$ cat src/rtl/mem_arbiter_if.sv
// mem_arbiter_if: RAM byte port plus fetch and load/store request bundles.
// slave = arbiter side, master = requesters/RAM side.
interface mem_arbiter_if;
  logic [7:0]  mem_din;
  logic [7:0]  mem_dout;
  logic [31:0] mem_a;
  logic        mem_wr;
  logic        io_buffer_full;

  logic        ic_req;
  logic [31:0] ic_addr;
  logic        ic_done;
  logic [31:0] ic_data;

  logic        ls_req;
  logic        ls_wr;
  logic [31:0] ls_addr;
  logic [1:0]  ls_size;
  logic [31:0] ls_wdata;
  logic        ls_done;
  logic [31:0] ls_rdata;

  modport slave (
    input  mem_din, io_buffer_full,
    input  ic_req, ic_addr,
    input  ls_req, ls_wr, ls_addr,
    input  ls_size, ls_wdata,
    output mem_dout, mem_a, mem_wr,
    output ic_done, ic_data,
    output ls_done, ls_rdata
  );

  modport master (
    output mem_din, io_buffer_full,
    output ic_req, ic_addr,
    output ls_req, ls_wr, ls_addr,
    output ls_size, ls_wdata,
    input  mem_dout, mem_a, mem_wr,
    input  ic_done, ic_data,
    input  ls_done, ls_rdata
  );
endinterface

$ cat src/rtl/mem_arbiter.sv
// mem_arbiter: round-robin byte RAM arbiter for fetch and load/store.
// MEM_ARB_IO_STALL_EN: hold off UART-space writes while io_buffer_full.
module mem_arbiter (
  input  logic         clk,
  input  logic         rst,
  input  logic         rdy,
  mem_arbiter_if.slave bus
);
  typedef enum logic [1:0] {
    IDLE = 2'd0,
    RD   = 2'd1,
    WR   = 2'd2
  } state_t;

  localparam logic OWN_IC = 1'b0;
  localparam logic OWN_LS = 1'b1;

  state_t      state_q, state_d;
  logic        owner_q, last_q;
  logic [1:0]  cnt_q, left_q, len_q, pipe_q;
  logic [31:0] a_q, wdata_q;
  logic [31:0] ic_data_q, ls_rdata_q;
  logic [7:0]  dout_q;
  logic        wr_q, ic_done_q, ls_done_q;

  logic        io_block, ls_ok;
  logic        gnt_ls, gnt_ic;
  logic        own_req, fin_rd;
  logic [1:0]  ls_len;
  logic [4:0]  bsel;

`ifdef MEM_ARB_IO_STALL_EN
  assign io_block = bus.ls_wr
                 && bus.ls_addr[17:16] == 2'b11
                 && bus.io_buffer_full;
`else
  logic unused_io;
  assign unused_io = bus.io_buffer_full;
  assign io_block  = 1'b0;
`endif

  assign bsel = {cnt_q, 3'b000};

  always_comb begin
    ls_ok   = bus.ls_req && !io_block;
    gnt_ls  = ls_ok
           && (!bus.ic_req || last_q == OWN_IC);
    gnt_ic  = bus.ic_req && !gnt_ls;
    own_req = (owner_q == OWN_LS) ? bus.ls_req
                                  : bus.ic_req;
    // pipe_q[1]: a byte addressed two edges ago lands now
    fin_rd  = pipe_q[1] && cnt_q == len_q;
    unique case (1'b1)
      bus.ls_size == 2'd0: ls_len = 2'd0;
      bus.ls_size == 2'd1: ls_len = 2'd1;
      default:             ls_len = 2'd3;
    endcase
    state_d = state_q;
    unique case (state_q)
      IDLE: begin
        if (gnt_ls)
          state_d = bus.ls_wr ? WR : RD;
        else if (gnt_ic)
          state_d = RD;
      end
      RD: begin
        if (!own_req || fin_rd)
          state_d = IDLE;
      end
      WR: begin
        if (left_q == 2'd0)
          state_d = IDLE;
      end
      default: state_d = IDLE;
    endcase
  end

  always_ff @(posedge clk) begin
    if (rst) begin
      state_q    <= IDLE;
      owner_q    <= OWN_IC;
      last_q     <= OWN_IC;
      cnt_q      <= '0;
      left_q     <= '0;
      len_q      <= '0;
      pipe_q     <= '0;
      a_q        <= '0;
      wdata_q    <= '0;
      ic_data_q  <= '0;
      ls_rdata_q <= '0;
      dout_q     <= '0;
      wr_q       <= 1'b0;
      ic_done_q  <= 1'b0;
      ls_done_q  <= 1'b0;
    end else if (rdy) begin
      state_q   <= state_d;
      ic_done_q <= 1'b0;
      ls_done_q <= 1'b0;
      unique case (state_q)
        IDLE: begin
          if (gnt_ls || gnt_ic) begin
            owner_q <= gnt_ls;
            last_q  <= gnt_ls;
            a_q     <= gnt_ls ? bus.ls_addr
                              : bus.ic_addr;
            len_q   <= gnt_ls ? ls_len : 2'd3;
            left_q  <= gnt_ls ? ls_len : 2'd3;
            cnt_q   <= 2'd0;
            pipe_q  <= 2'b01;
            if (gnt_ls && bus.ls_wr) begin
              wdata_q <= bus.ls_wdata;
              dout_q  <= bus.ls_wdata[7:0];
              wr_q    <= 1'b1;
              cnt_q   <= 2'd1;
              pipe_q  <= 2'b00;
            end else if (gnt_ls) begin
              ls_rdata_q <= '0;
            end else begin
              ic_data_q <= '0;
            end
          end
        end
        RD: begin
          if (!own_req) begin
            pipe_q <= 2'b00;
          end else begin
            if (pipe_q[1]) begin
              if (owner_q == OWN_LS)
                ls_rdata_q[bsel +: 8] <= bus.mem_din;
              else
                ic_data_q[bsel +: 8] <= bus.mem_din;
              cnt_q <= cnt_q + 2'd1;
              if (cnt_q == len_q) begin
                ls_done_q <= owner_q == OWN_LS;
                ic_done_q <= owner_q == OWN_IC;
              end
            end
            pipe_q <= {pipe_q[0], left_q != 2'd0};
            if (left_q != 2'd0) begin
              a_q    <= a_q + 32'd1;
              left_q <= left_q - 2'd1;
            end
          end
        end
        WR: begin
          if (left_q != 2'd0) begin
            a_q    <= a_q + 32'd1;
            dout_q <= wdata_q[bsel +: 8];
            cnt_q  <= cnt_q + 2'd1;
            left_q <= left_q - 2'd1;
          end else begin
            wr_q      <= 1'b0;
            ls_done_q <= 1'b1;
          end
        end
        default: ;
      endcase
    end
  end

  assign bus.mem_a    = a_q;
  assign bus.mem_dout = dout_q;
  assign bus.mem_wr   = wr_q;
  assign bus.ic_done  = ic_done_q;
  assign bus.ic_data  = ic_data_q;
  assign bus.ls_done  = ls_done_q;
  assign bus.ls_rdata = ls_rdata_q;
endmodule
$ cat src/flat_wrapper.sv
// flat-port wrapper written by rule: the top's interface ports become plain ports
module mem_arbiter_flat 
  (clk, rst, rdy, bus_mem_din, bus_io_buffer_full, bus_ic_req, bus_ic_addr, bus_ls_req, bus_ls_wr, bus_ls_addr, bus_ls_size, bus_ls_wdata, bus_mem_dout, bus_mem_a, bus_mem_wr, bus_ic_done, bus_ic_data, bus_ls_done, bus_ls_rdata);
  mem_arbiter_if bus_i ();
  input  logic clk;
  input  logic rst;
  input  logic rdy;
  input wire logic [$bits(bus_i.mem_din)-1:0] bus_mem_din;
  input wire logic [$bits(bus_i.io_buffer_full)-1:0] bus_io_buffer_full;
  input wire logic [$bits(bus_i.ic_req)-1:0] bus_ic_req;
  input wire logic [$bits(bus_i.ic_addr)-1:0] bus_ic_addr;
  input wire logic [$bits(bus_i.ls_req)-1:0] bus_ls_req;
  input wire logic [$bits(bus_i.ls_wr)-1:0] bus_ls_wr;
  input wire logic [$bits(bus_i.ls_addr)-1:0] bus_ls_addr;
  input wire logic [$bits(bus_i.ls_size)-1:0] bus_ls_size;
  input wire logic [$bits(bus_i.ls_wdata)-1:0] bus_ls_wdata;
  output wire logic [$bits(bus_i.mem_dout)-1:0] bus_mem_dout;
  output wire logic [$bits(bus_i.mem_a)-1:0] bus_mem_a;
  output wire logic [$bits(bus_i.mem_wr)-1:0] bus_mem_wr;
  output wire logic [$bits(bus_i.ic_done)-1:0] bus_ic_done;
  output wire logic [$bits(bus_i.ic_data)-1:0] bus_ic_data;
  output wire logic [$bits(bus_i.ls_done)-1:0] bus_ls_done;
  output wire logic [$bits(bus_i.ls_rdata)-1:0] bus_ls_rdata;
  assign bus_i.mem_din = bus_mem_din;
  assign bus_i.io_buffer_full = bus_io_buffer_full;
  assign bus_i.ic_req = bus_ic_req;
  assign bus_i.ic_addr = bus_ic_addr;
  assign bus_i.ls_req = bus_ls_req;
  assign bus_i.ls_wr = bus_ls_wr;
  assign bus_i.ls_addr = bus_ls_addr;
  assign bus_i.ls_size = bus_ls_size;
  assign bus_i.ls_wdata = bus_ls_wdata;
  assign bus_mem_dout = bus_i.mem_dout;
  assign bus_mem_a = bus_i.mem_a;
  assign bus_mem_wr = bus_i.mem_wr;
  assign bus_ic_done = bus_i.ic_done;
  assign bus_ic_data = bus_i.ic_data;
  assign bus_ls_done = bus_i.ls_done;
  assign bus_ls_rdata = bus_i.ls_rdata;
  mem_arbiter u_core (.clk(clk), .rst(rst), .rdy(rdy), .bus(bus_i));
endmodule
$ cat config.mk
export PLATFORM = asap7
export DESIGN_NAME = mem_arbiter_flat
export DESIGN_NICKNAME = d
export VERILOG_FILES = /design/src/rtl/mem_arbiter_if.sv /design/src/rtl/mem_arbiter.sv /design/src/flat_wrapper.sv
export SDC_FILE = /design/constraint.sdc
export NUM_CORES = 1
export LEC_CHECK = 0
export BUFFER_PORTS_ARGS = -buffer_cell BUFx2_ASAP7_75t_R
export CAP_MARGIN = 0
export CORE_MARGIN = 1
export CORE_UTILIZATION = 55
export CORNER = WC
export DETAILED_ROUTE_END_ITERATION = 16
export PLACE_DENSITY_LB_ADDON = 0.1
export SYNTH_ARGS = -nofsm -noshare
export SYNTH_HDL_FRONTEND = slang
export SYNTH_SLANG_ARGS = --single-unit
$ cat constraint.sdc
# times in ps, capacitances in fF
create_clock -name clk -period 550 [get_ports clk]
set_input_delay 55 -clock clk [delete_from_list [all_inputs] [get_ports clk]]
set_output_delay 55 -clock clk [all_outputs]
set_load 5 [all_outputs]
==> results of run 1 <==
[synthesized netlist by cell type (all sizes together), types with 12 or more instances]
library cell and count:
DFFHQN 150, BUF 146, INV 140, AO21 94
NAND2 84, OA211 79, AND2 54, AO33 48
OA21 31, OR3 31, OAI21 22, OR4 20
AO32 19, AND3 18, AOI21 12, NOR2 12
[registers in the layout, indices dropped and copies added, names as in the netlist, 8 cells and up]
signal	flops
u_core.bus.ic_data	32
u_core.bus.mem_dout	8
u_core.bus.ls_rdata	32
u_core.wdata_q	32
u_core.bus.mem_a	32
[per-layer routing]
layer  vias to the layer above  GRT usage [%]  wire length [um]
M5                           0           3.39               122
M1                        3831              -                 -
M3                         660           22.8              1310
M4                         130           3.94               288
M2                        5181           27.6              1070
M6                           0              0                 0
M7                           -              0                 0
[power breakdown]
part | internal, mW | switching [mW]
Combinational | 0.0703 | 0.0834
Clock | 0.148 | 0.118
Sequential | 0.273 | 0.0109
Total | 0.491 | 0.212
[stage by stage]
step	cells	hold WS (ps)
CTS	1285	0.365
global placement	1211	84.4
detailed placement	1211	83.4
global route	1309	0.364
finish	1309	1.81
floorplan	999	49.1
[cells in the final DEF, fill, tap and decap left out, types with 18 or more instances in the layout]
| cell type | count |
|---|---|
| DFFHQNx1 | 149 |
| OA211x2 | 79 |
| AO32x1 | 19 |
| OR3x1 | 30 |
| OA21x2 | 31 |
| AO21x1 | 93 |
| AND3x1 | 18 |
| INVx1 | 139 |
| OR4x1 | 19 |
| AND2x2 | 54 |
| BUFx2 | 308 |
| OAI21x1 | 22 |
| NAND2x1 | 83 |
| AO33x2 | 48 |
[final timing paths]
kind / startpoint / endpoint / slack (ps) / cells after the start
max: u_core.state_q[1]$_SDFFE_PP0P_ / u_core.bus.mem_dout[3]$_SDFFE_PP0P_ / 27 / 6
min: bus_ic_addr[10] / u_core.bus.mem_a[10]$_SDFFE_PP0P_ / 2 / 4
max reg2reg: u_core.state_q[1]$_SDFFE_PP0P_ / u_core.bus.mem_dout[3]$_SDFFE_PP0P_ / 27 / 6
min reg2reg: u_core.pipe_q[0]$_SDFFE_PP0P_ / u_core.pipe_q[0]$_SDFFE_PP0P_ / 85 / 1
[area by class of cell]
cell class	instances	share of cell area, %
timing repair buffer	316	16.3
clock inverter	12	2.10
inverter	140	4.31
tap	108	2.20
clock buffer	20	3.11
multi-input combinational	563	41.3
sequential	150	30.6
[worst register-to-register path: stages, from the launching register on]
cell and delay (ps):
DFFHQNx1 131, INVx1 65, AND2x2 70, AND2x2 46, OR3x1 105, NAND2x1 39, OA211x2 45
[logic make-up (layout without fill, tap and decap cells)]
logic type	Yosys count	in the layout	synth area share, %
AND/OR/NAND/NOR	235	235	17.7
XOR/XNOR	3	3	0.401
buffers and inverters	286	488	14.2
flip-flops	150	150	36.5
AO/OA/AOI/OAI	325	325	31.1
==> metrics.cfg, run 1 <==
[run_status]
status=completed

[logic_synthesis]
ys_ff_latch=150
synth_area_leaders=DFFHQNx1, BUFx2, OA211x2
synth_area_um2=120
ys_async_sr_fraction_pct=0
synth.distinct_cells=30
synthFlopType=DFFHQNx1
syn_nets=1112
synth-seq-area-share_pct=36.5
ys_warn_count=1
yosys.area.top_type=DFFHQNx1
netlist_instances=999
avgSynthCellArea_um2=0.120
synth_top_area_share_pct=36.5

[clock_tree]
holdBufCountCts=42
ctsResizeCount=0
cts_sinks=150
cts_setup_buffers=0
cts_made_buffers=17
cts_tree=built
clock_latency_ps=126
clkTransAtPathRegs_ps=27
clk_path_buf_depth=2
root_buffer=BUFx4
cts_max_level=4

[power]
leakagePower_nw=1840
power_density_nw_per_um2=4930
ir_drop_uv=1780
power.total_mw=0.705

[placement]
dp_slack_ps=32.0
portBuffers=218
hpwl_um=1990
place_area_um2=131
gp_congestion=0.561

[die]
core_um2=214
die_h_um=16.8
fp.dieW_um=16.8
dieArea_um2=281
core.rowCount=54
initial_core_util_pct=56.0
io-pin-count=220

[sta]
worst_pin_slew_ps=205
drv_slew=0
setup_violations=0
rsz0062_at_grt=no
slew-limit-headroom_pct=35.8
fin_crit_sh_pct=95.1
setup_ws_ps=26.9
finalCriticalPeriod_ps=523
final-hold-violation-count=0
skew_ps=9.37
final.setup.tns_ps=0
fmax_mhz=1910

[cells_and_area]
regArea_um2=43.8
drive_gt1_share_pct=48.0
finish.instance_area_um2=143
fillerInstances=1226
nNetsFinal=1301
diodes=0
multiInputGateArea_um2=59.1
final_core_util_pct=66.8
area_growth_pct=19.2

[setup_path]
worst-path-buf-inv=1
startpoint_type=flip-flop
crit_fanout=16
timing.critical_path.required_ps=653
end_kind=flip-flop
max_stage_delay_ps=131
critPathSlowestCell=DFFHQNx1
path_common_cell=AND2x2
arrival_ps=626
path_class=reg -> reg
critical-path-top-delay-family=simple AND/OR/NAND/NOR gates
path_cells=INVx1 > AND2x2 > AND2x2 > OR3x1 > NAND2x1 > OA211x2

[grt]
overflow=0
grt_max_degree=65
grt_pass1_wl_um=4350
track_usage_pct=11.8
grt_pass1_vias=8887

[route]
drt_first_pass_iters=4
vias=9802
drtIter0Drc=387
drc=0
via_per_inst=7.49
drt_wl_total_um=2790
antenna_left=0
post_drt_wl_per_cell_um=2.13

[worst_hold_path]
worstHoldPathType=in -> reg

[run]
drv_cap=0

Power figures use the tool's default switching activity.
==> run 2, diff against run 1 <==
ABC_AREA = 1   (was default)
==> run 2 against run 1 <==
Non-clock buffer count grew 34; sequential power grew 3%; cell area grew 19%; via count grew 13%; first-iteration DRC count shrank 52%; wire length grew 14%; total power grew 6.6%; critical endpoint is now u_core.bus.mem_a[8]$_SDFFE_PP0P_; largest cell class unchanged.
==> metrics.cfg, run 2 <==
[logic_synthesis]
avgSynthCellArea_um2=0.116  ; was 0.120 um^2
ys_warn_count=1  ; unchanged
synth_most_common_cell=INVx1  ; was DFFHQNx1
syn_nets=1327  ; was 1112
netlist_instances=1214  ; was 999
yosys.area.top_type=DFFHQNx1  ; unchanged
ys_ff_latch=150  ; unchanged
ys_async_sr_fraction_pct=0  ; unchanged
synth-seq-area-share_pct=31.0  ; was 36.5%
synth.distinct_cells=32  ; was 30
synth_top_area_share_pct=31.0  ; was 36.5%
synthFlopType=DFFHQNx1  ; unchanged
synth_area_um2=141  ; was 120 um^2
synth_area_leaders=DFFHQNx1, OAI21x1, AOI21x1  ; was DFFHQNx1, BUFx2, OA211x2
synthTopCellsByCount=INVx1, DFFHQNx1, NAND2x1  ; was DFFHQNx1, BUFx2, INVx1

[cells_and_area]
drive_gt1_share_pct=34.4  ; was 48.0%
final_core_util_pct=66.6  ; was 66.8%
layout_common_cells=BUFx2, INVx1, DFFHQNx1  ; was BUFx2, DFFHQNx1, INVx1
finish.instance_area_um2=170  ; was 143 um^2
nNetsFinal=1600  ; was 1301
final_common_cell=BUFx2  ; unchanged
diodes=0  ; unchanged
area_growth_pct=20.1  ; was 19.2%

[run_status]
status=completed  ; unchanged

[power]
power_density_nw_per_um2=4430  ; was 4930 nW/um^2
p_int_mw=0.479  ; was 0.491 mW
power.total_mw=0.751  ; was 0.705 mW
ir_drop_uv=2270  ; was 1780 uV
leakagePower_nw=2030  ; was 1840 nW
clkPwrFrac_pct=31.9  ; was 37.7%
seqPwrFrac_pct=39.0  ; was 40.3%
p_sw_mw=0.270  ; was 0.212 mW
p_sw_share_pct=36.0  ; was 30.1%
p_comb_share_pct=29.1  ; was 22.0%

[placement]
hpwl_um=2280  ; was 1990 um
gp_congestion=0.591  ; was 0.561
dp_slack_ps=53.9  ; was 32.0 ps
place_area_um2=155  ; was 131 um^2
portBuffers=218  ; unchanged

[die]
core.rowCount=59  ; was 54
core_um2=255  ; was 214 um^2
fp.dieW_um=18.0  ; was 16.8 um
dieArea_um2=325  ; was 281 um^2
initial_core_util_pct=55.5  ; was 56.0%
die_h_um=18.0  ; was 16.8 um
io-pin-count=220  ; unchanged

[run]
drv_cap=0  ; unchanged

[sta]
final.setup.tns_ps=0  ; unchanged
setup_ws_ps=37.6  ; was 26.9 ps
fin_crit_sh_pct=93.2  ; was 95.1%
setup_violations=0  ; unchanged
drv_slew=0  ; unchanged
skew_ps=9.71  ; was 9.37 ps
finalCriticalPeriod_ps=512  ; was 523 ps
worst_pin_slew_ps=215  ; was 205 ps
fmax_mhz=1950  ; was 1910 MHz
final-hold-violation-count=0  ; unchanged
slew-limit-headroom_pct=32.7  ; was 35.8%
rsz0062_at_grt=no  ; unchanged

[setup_path]
path_common_cell=BUFx2  ; was AND2x2
max_stage_delay_ps=125  ; was 131 ps
path_cells=INVx2 > NOR2x1 > NOR2x2 > BUFx6f > BUFx2 > OA21x2 > AOI22x1 > BUFx2 > AOI21x1  ; was INVx1 > AND2x2 > AND2x2 > OR3x1 > NAND2x1 > OA211x2
crit_fanout=21  ; was 16
end_kind=flip-flop  ; unchanged
arrival_ps=611  ; was 626 ps
path_class=reg -> reg  ; unchanged
startpoint_type=flip-flop  ; unchanged
critPathSlowestCell=DFFHQNx1  ; unchanged
timing.critical_path.required_ps=648  ; was 653 ps

[route]
vias=11100  ; was 9802
drtIter0Drc=187  ; was 387
antenna_left=0  ; unchanged
post_drt_wl_per_cell_um=1.97  ; was 2.13 um
drt_wl_total_um=3190  ; was 2790 um
via_per_inst=6.88  ; was 7.49
drt_first_pass_iters=4  ; unchanged
drc=0  ; unchanged

[clock_tree]
cts_sinks=150  ; unchanged
root_buffer=BUFx4  ; unchanged
cts_made_buffers=17  ; unchanged
clkTransAtPathRegs_ps=26  ; was 27 ps
ctsResizeCount=0  ; unchanged
cts_tree=built  ; unchanged
cts_setup_buffers=0  ; unchanged
cts_max_level=4  ; unchanged
clk_path_buf_depth=2  ; unchanged
clock_latency_ps=126  ; about the same

[grt]
grt_pass1_wl_um=5010  ; was 4350 um
track_usage_pct=11.8  ; about the same
grt_pass1_vias=10200  ; was 8887
grt_max_degree=53  ; was 65
overflow=0  ; unchanged

[worst_hold_path]
worstHoldPathType=in -> reg  ; unchanged

==> run 2: cell count changes in the layout (fill, tap and decap cells not counted), moves of 26 or more <==
cell and change:
AOI21x1 +119, OAI21x1 +115, NOR2x1 +89, NAND2x1 +65, OA211x2 -55, AO33x2 -48, INVx1 +30, BUFx2 +29
OR3x1 -26
==> run 2: final timing paths <==
path / cells past startpoint / slack (ps) / to / from
hold reg to reg: 1 / 78 / u_core.bus.mem_wr$_SDFFE_PP0P_ / u_core.bus.mem_wr$_SDFFE_PP0P_
setup reg to reg: 9 / 38 / u_core.bus.mem_a[8]$_SDFFE_PP0P_ / u_core.state_q[1]$_SDFFE_PP0P_
hold / removal: 4 / 4 / u_core.bus.mem_a[31]$_SDFFE_PP0P_ / bus_ls_addr[31]
setup / recovery: 9 / 38 / u_core.bus.mem_a[8]$_SDFFE_PP0P_ / u_core.state_q[1]$_SDFFE_PP0P_
==> run 2: worst max-delay path: cells and delay by family (launching register included) <==
family | cells | cell delay, ps
compound gates | 3 | 69
buf+inv | 4 | 174
flops | 1 | 125
simple gates | 2 | 111
==> run 2: cell families after synthesis <==
| logic type | Yosys count | synth area share, % |
|---|---|---|
| AOI/OAI and AO/OA | 426 | 33.7 |
| xor gates and xnor gates | 6 | 0.681 |
| buffers and inverters | 276 | 11.2 |
| DFF | 150 | 31.0 |
| and+or+nand+nor | 356 | 23.4 |
==> run 2: area by class of cell <==
cell class | count | area [um^2]
multi-input cells | 788 | 81.7
clock inverters | 13 | 3.06
fillers | 1441 | 85.0
clock buffers | 18 | 3.48
flip-flops and latches | 150 | 43.7
well taps | 118 | 3.44
inverters | 180 | 8.09
repair buffers | 350 | 26.1
==> run 2: power by group through the flow <==
stage	clock [mW]	sequential, mW	combinational, mW
final	0.239	0.293	0.219
after global routing	0.250	0.294	0.229
after CTS	0.241	0.293	0.217
after detailed placement	0	0.302	0.208
after global placement	0	0.302	0.207
after floorplan	0	0.300	0.174
==> run 2: timing repair <==
action,CTS,global route
endpoints found under the setup margin,0,0
hold buffers,86,20
hold endpoints to repair,88,20
==> run 2: per-layer routing <==
metal / up-vias / part of all wire, % / wire length (um) / track usage, %
M1: 4455 / - / - / -
M2: 5877 / 39 / 1230 / 27.5
M3: 648 / 48 / 1540 / 23.8
M4: 139 / 9.7 / 308 / 3.28
M5: 0 / 3.6 / 114 / 2.67
M6: 0 / 0 / 0 / 0
M7: - / 0 / 0 / 0
==> run 2: through the flow <==
stage	hold slack, ps	std cells
2_1_floorplan	49.1	1214
3_3_place_gp	78.6	1480
5_1_grt	1.54	1617
6_report	4.06	1617
3_5_place_dp	79.7	1480
4_1_cts	0.213	1597
==> run 3, diff against run 2 <==
CORE_ASPECT_RATIO = 0.6   (was default)
CORE_MARGIN = 2   (was 1)
==> run 3 against run 2 <==
Non-clock buffer count decreased by 8; cell area shrank 0.77%; die area increased by 25%; global-route usage fell by 1.0 points; wire length increased by 15%; via count rose by 2.1%; hold slack better by 2.3 ps; critical path depth stayed put; sequential power about the same; final cell count shrank 2.2%; largest cell class unchanged.
==> metrics.cfg, run 3 (synthesis results as in run 2) <==
[run_status]
status=completed  ; unchanged

[setup_path]
path_class=reg -> reg  ; unchanged
r2r_slack_ps=40  ; was 38 ps
end_kind=flip-flop  ; unchanged
timing.critical_path.required_ps=661  ; was 648 ps
crit_fanout=32  ; was 21
r2r_cells=9  ; unchanged
startpoint_type=flip-flop  ; unchanged
arrival_ps=621  ; was 611 ps

[route]
m4WireLength_um=497  ; was 308 um
vias=11400  ; was 11100
wl_m3_um=1510  ; was 1540 um
drt_first_pass_iters=4  ; unchanged
drtIter0Drc=292  ; was 187
antenna_left=0  ; unchanged
via_per_inst=7.18  ; was 6.88
drt_wl_total_um=3650  ; was 3190 um
drc=0  ; unchanged
post_drt_wl_per_cell_um=2.31  ; was 1.97 um
wl_m2_um=1440  ; was 1230 um

[clock_tree]
cts_setup_buffers=0  ; unchanged
cts_sinks=150  ; unchanged
cts_made_buffers=17  ; unchanged
root_buffer=BUFx4  ; unchanged
cts_max_level=4  ; unchanged
clk_path_buf_depth=2  ; unchanged
clock_latency_ps=127  ; was 126 ps
cts_tree=built  ; unchanged
clkTransAtPathRegs_ps=24  ; was 26 ps

[sta]
worst_pin_slew_ps=259  ; was 215 ps
setup_violations=0  ; unchanged
skew_ps=9.03  ; was 9.71 ps
slew-limit-headroom_pct=18.9  ; was 32.7%
finalCriticalPeriod_ps=510  ; was 512 ps
final-hold-violation-count=0  ; unchanged
fmax_mhz=1960  ; was 1950 MHz
rsz0062_at_grt=no  ; unchanged
drv_slew=0  ; unchanged
final.setup.tns_ps=0  ; unchanged
fin_crit_sh_pct=92.8  ; was 93.2%

[cells_and_area]
finish.instance_area_um2=168  ; was 170 um^2
nNetsFinal=1592  ; was 1600
drive_gt1_share_pct=34.1  ; was 34.4%
diodes=0  ; unchanged
area_growth_pct=19.2  ; was 20.1%
fillerInstances=1365  ; was 1441
layout_common_cells=BUFx2, INVx1, DFFHQNx1  ; unchanged
final_cells=1581  ; was 1617
final_common_cell=BUFx2  ; unchanged

[grt]
track_usage_pct=10.8  ; was 11.8%
grt_pass1_wl_um=5550  ; was 5010 um
grt_pass1_vias=10200  ; about the same
overflow=0  ; unchanged
grt_max_degree=58  ; was 53

[placement]
portBuffers=218  ; unchanged
hpwl_um=2730  ; was 2280 um
gp_congestion=0.575  ; was 0.591
dp.cells=1453  ; was 1480
place_area_um2=155  ; about the same

[die]
fp.dieW_um=24.7  ; was 18.0 um
core_um2=251  ; was 255 um^2
io-pin-count=220  ; unchanged
initial_core_util_pct=56.4  ; was 55.5%
core.rowCount=45  ; was 59
dieArea_um2=405  ; was 325 um^2
die_h_um=16.4  ; was 18.0 um

[worst_hold_path]
worstHoldPathType=in -> reg  ; unchanged
hold_depth=3  ; was 4

[power]
power_density_nw_per_um2=4730  ; was 4430 nW/um^2
leakagePower_nw=2070  ; was 2030 nW
ir_drop_uv=2660  ; was 2270 uV

[run]
drv_cap=0  ; unchanged

-- run 3: changes by cell type in the layout (fill, tap and decap cells not counted) --
cell          before  now
BUFx2            337  325
BUFx6f             4   10
CKINVDCx6p67       5    0
BUFx10            16   20
BUFx24             0    3
INVx6              4    2
BUFx4f             1    2
BUFx5              7    6
CKINVDCx5p33       1    0
CKINVDCx8          1    0
-- run 3: metrics by stage --
stage / power (mW) / util (%) / worst slack, ps / hold slack, ps
3_5_place_dp: 0.513 / 61.8 / 57.0 / 80.0
5_1_grt: 0.819 / 67.2 / 23.6 / 0.0990
2_1_floorplan: 0.474 / - / 110 / 49.1
4_1_cts: 0.797 / 66.9 / 49.0 / 0.0128
6_report: 0.796 / 67.2 / 39.8 / 6.34
3_3_place_gp: 0.512 / 61.8 / 60.4 / 78.2
-- run 3: power by group --
part           internal, mW  total, mW  switching [mW]
Clock                 0.177      0.280           0.103
Sequential            0.278      0.294          0.0155
Combinational        0.0834      0.222           0.137
Total                 0.539      0.796           0.255
-- run 3: worst paths after layout --
check	startpoint	endpoint
min	bus_ls_wdata[27]	u_core.wdata_q[27]$_SDFFE_PP0P_
max	u_core.state_q[1]$_SDFFE_PP0P_	u_core.bus.ic_data[29]$_SDFFE_PP0P_
max reg2reg	u_core.state_q[1]$_SDFFE_PP0P_	u_core.bus.ic_data[29]$_SDFFE_PP0P_
min reg2reg	u_core.bus.mem_wr$_SDFFE_PP0P_	u_core.bus.mem_wr$_SDFFE_PP0P_
-- run 3: routing by layer --
| layer | GRT usage, % | share of wire (%) |
|---|---|---|
| M2 | 26.0 | 40 |
| M3 | 18.4 | 41 |
| M4 | 4.84 | 14 |
| M5 | 3.61 | 5.6 |
| M6 | 0 | 0 |
| M7 | 0 | 0 |
-- run 3: layout make-up --
type / instances / area [um^2] / share of cell area (%)
multi-input cells: 788 / 81.7 / 48.5
flip-flops and latches: 150 / 43.7 / 26.0
repair buffers: 342 / 26.0 / 15.4
inverters: 180 / 8.09 / 4.81
clock buffers: 27 / 5.80 / 3.45
well taps: 90 / 2.62 / 1.56
clock inverters: 4 / 0.437 / 0.260
-- run 3: worst max-delay path, stage by stage, from the launching register on --
cell	delay (ps)
DFFHQNx1	129
NAND2x2	47
AND2x2	46
OAI21x1	46
NOR2x1	39
NAND2x2	30
INVx2	12
BUFx5	69
NAND2x1	40
AOI21x1	23
-- run 3: what timing repair did --
action | 4_1_cts | 5_1_grt
hold buffers | 87 | 10
gates resized for setup | 0 | 0
endpoints found under the hold margin | 82 | 10
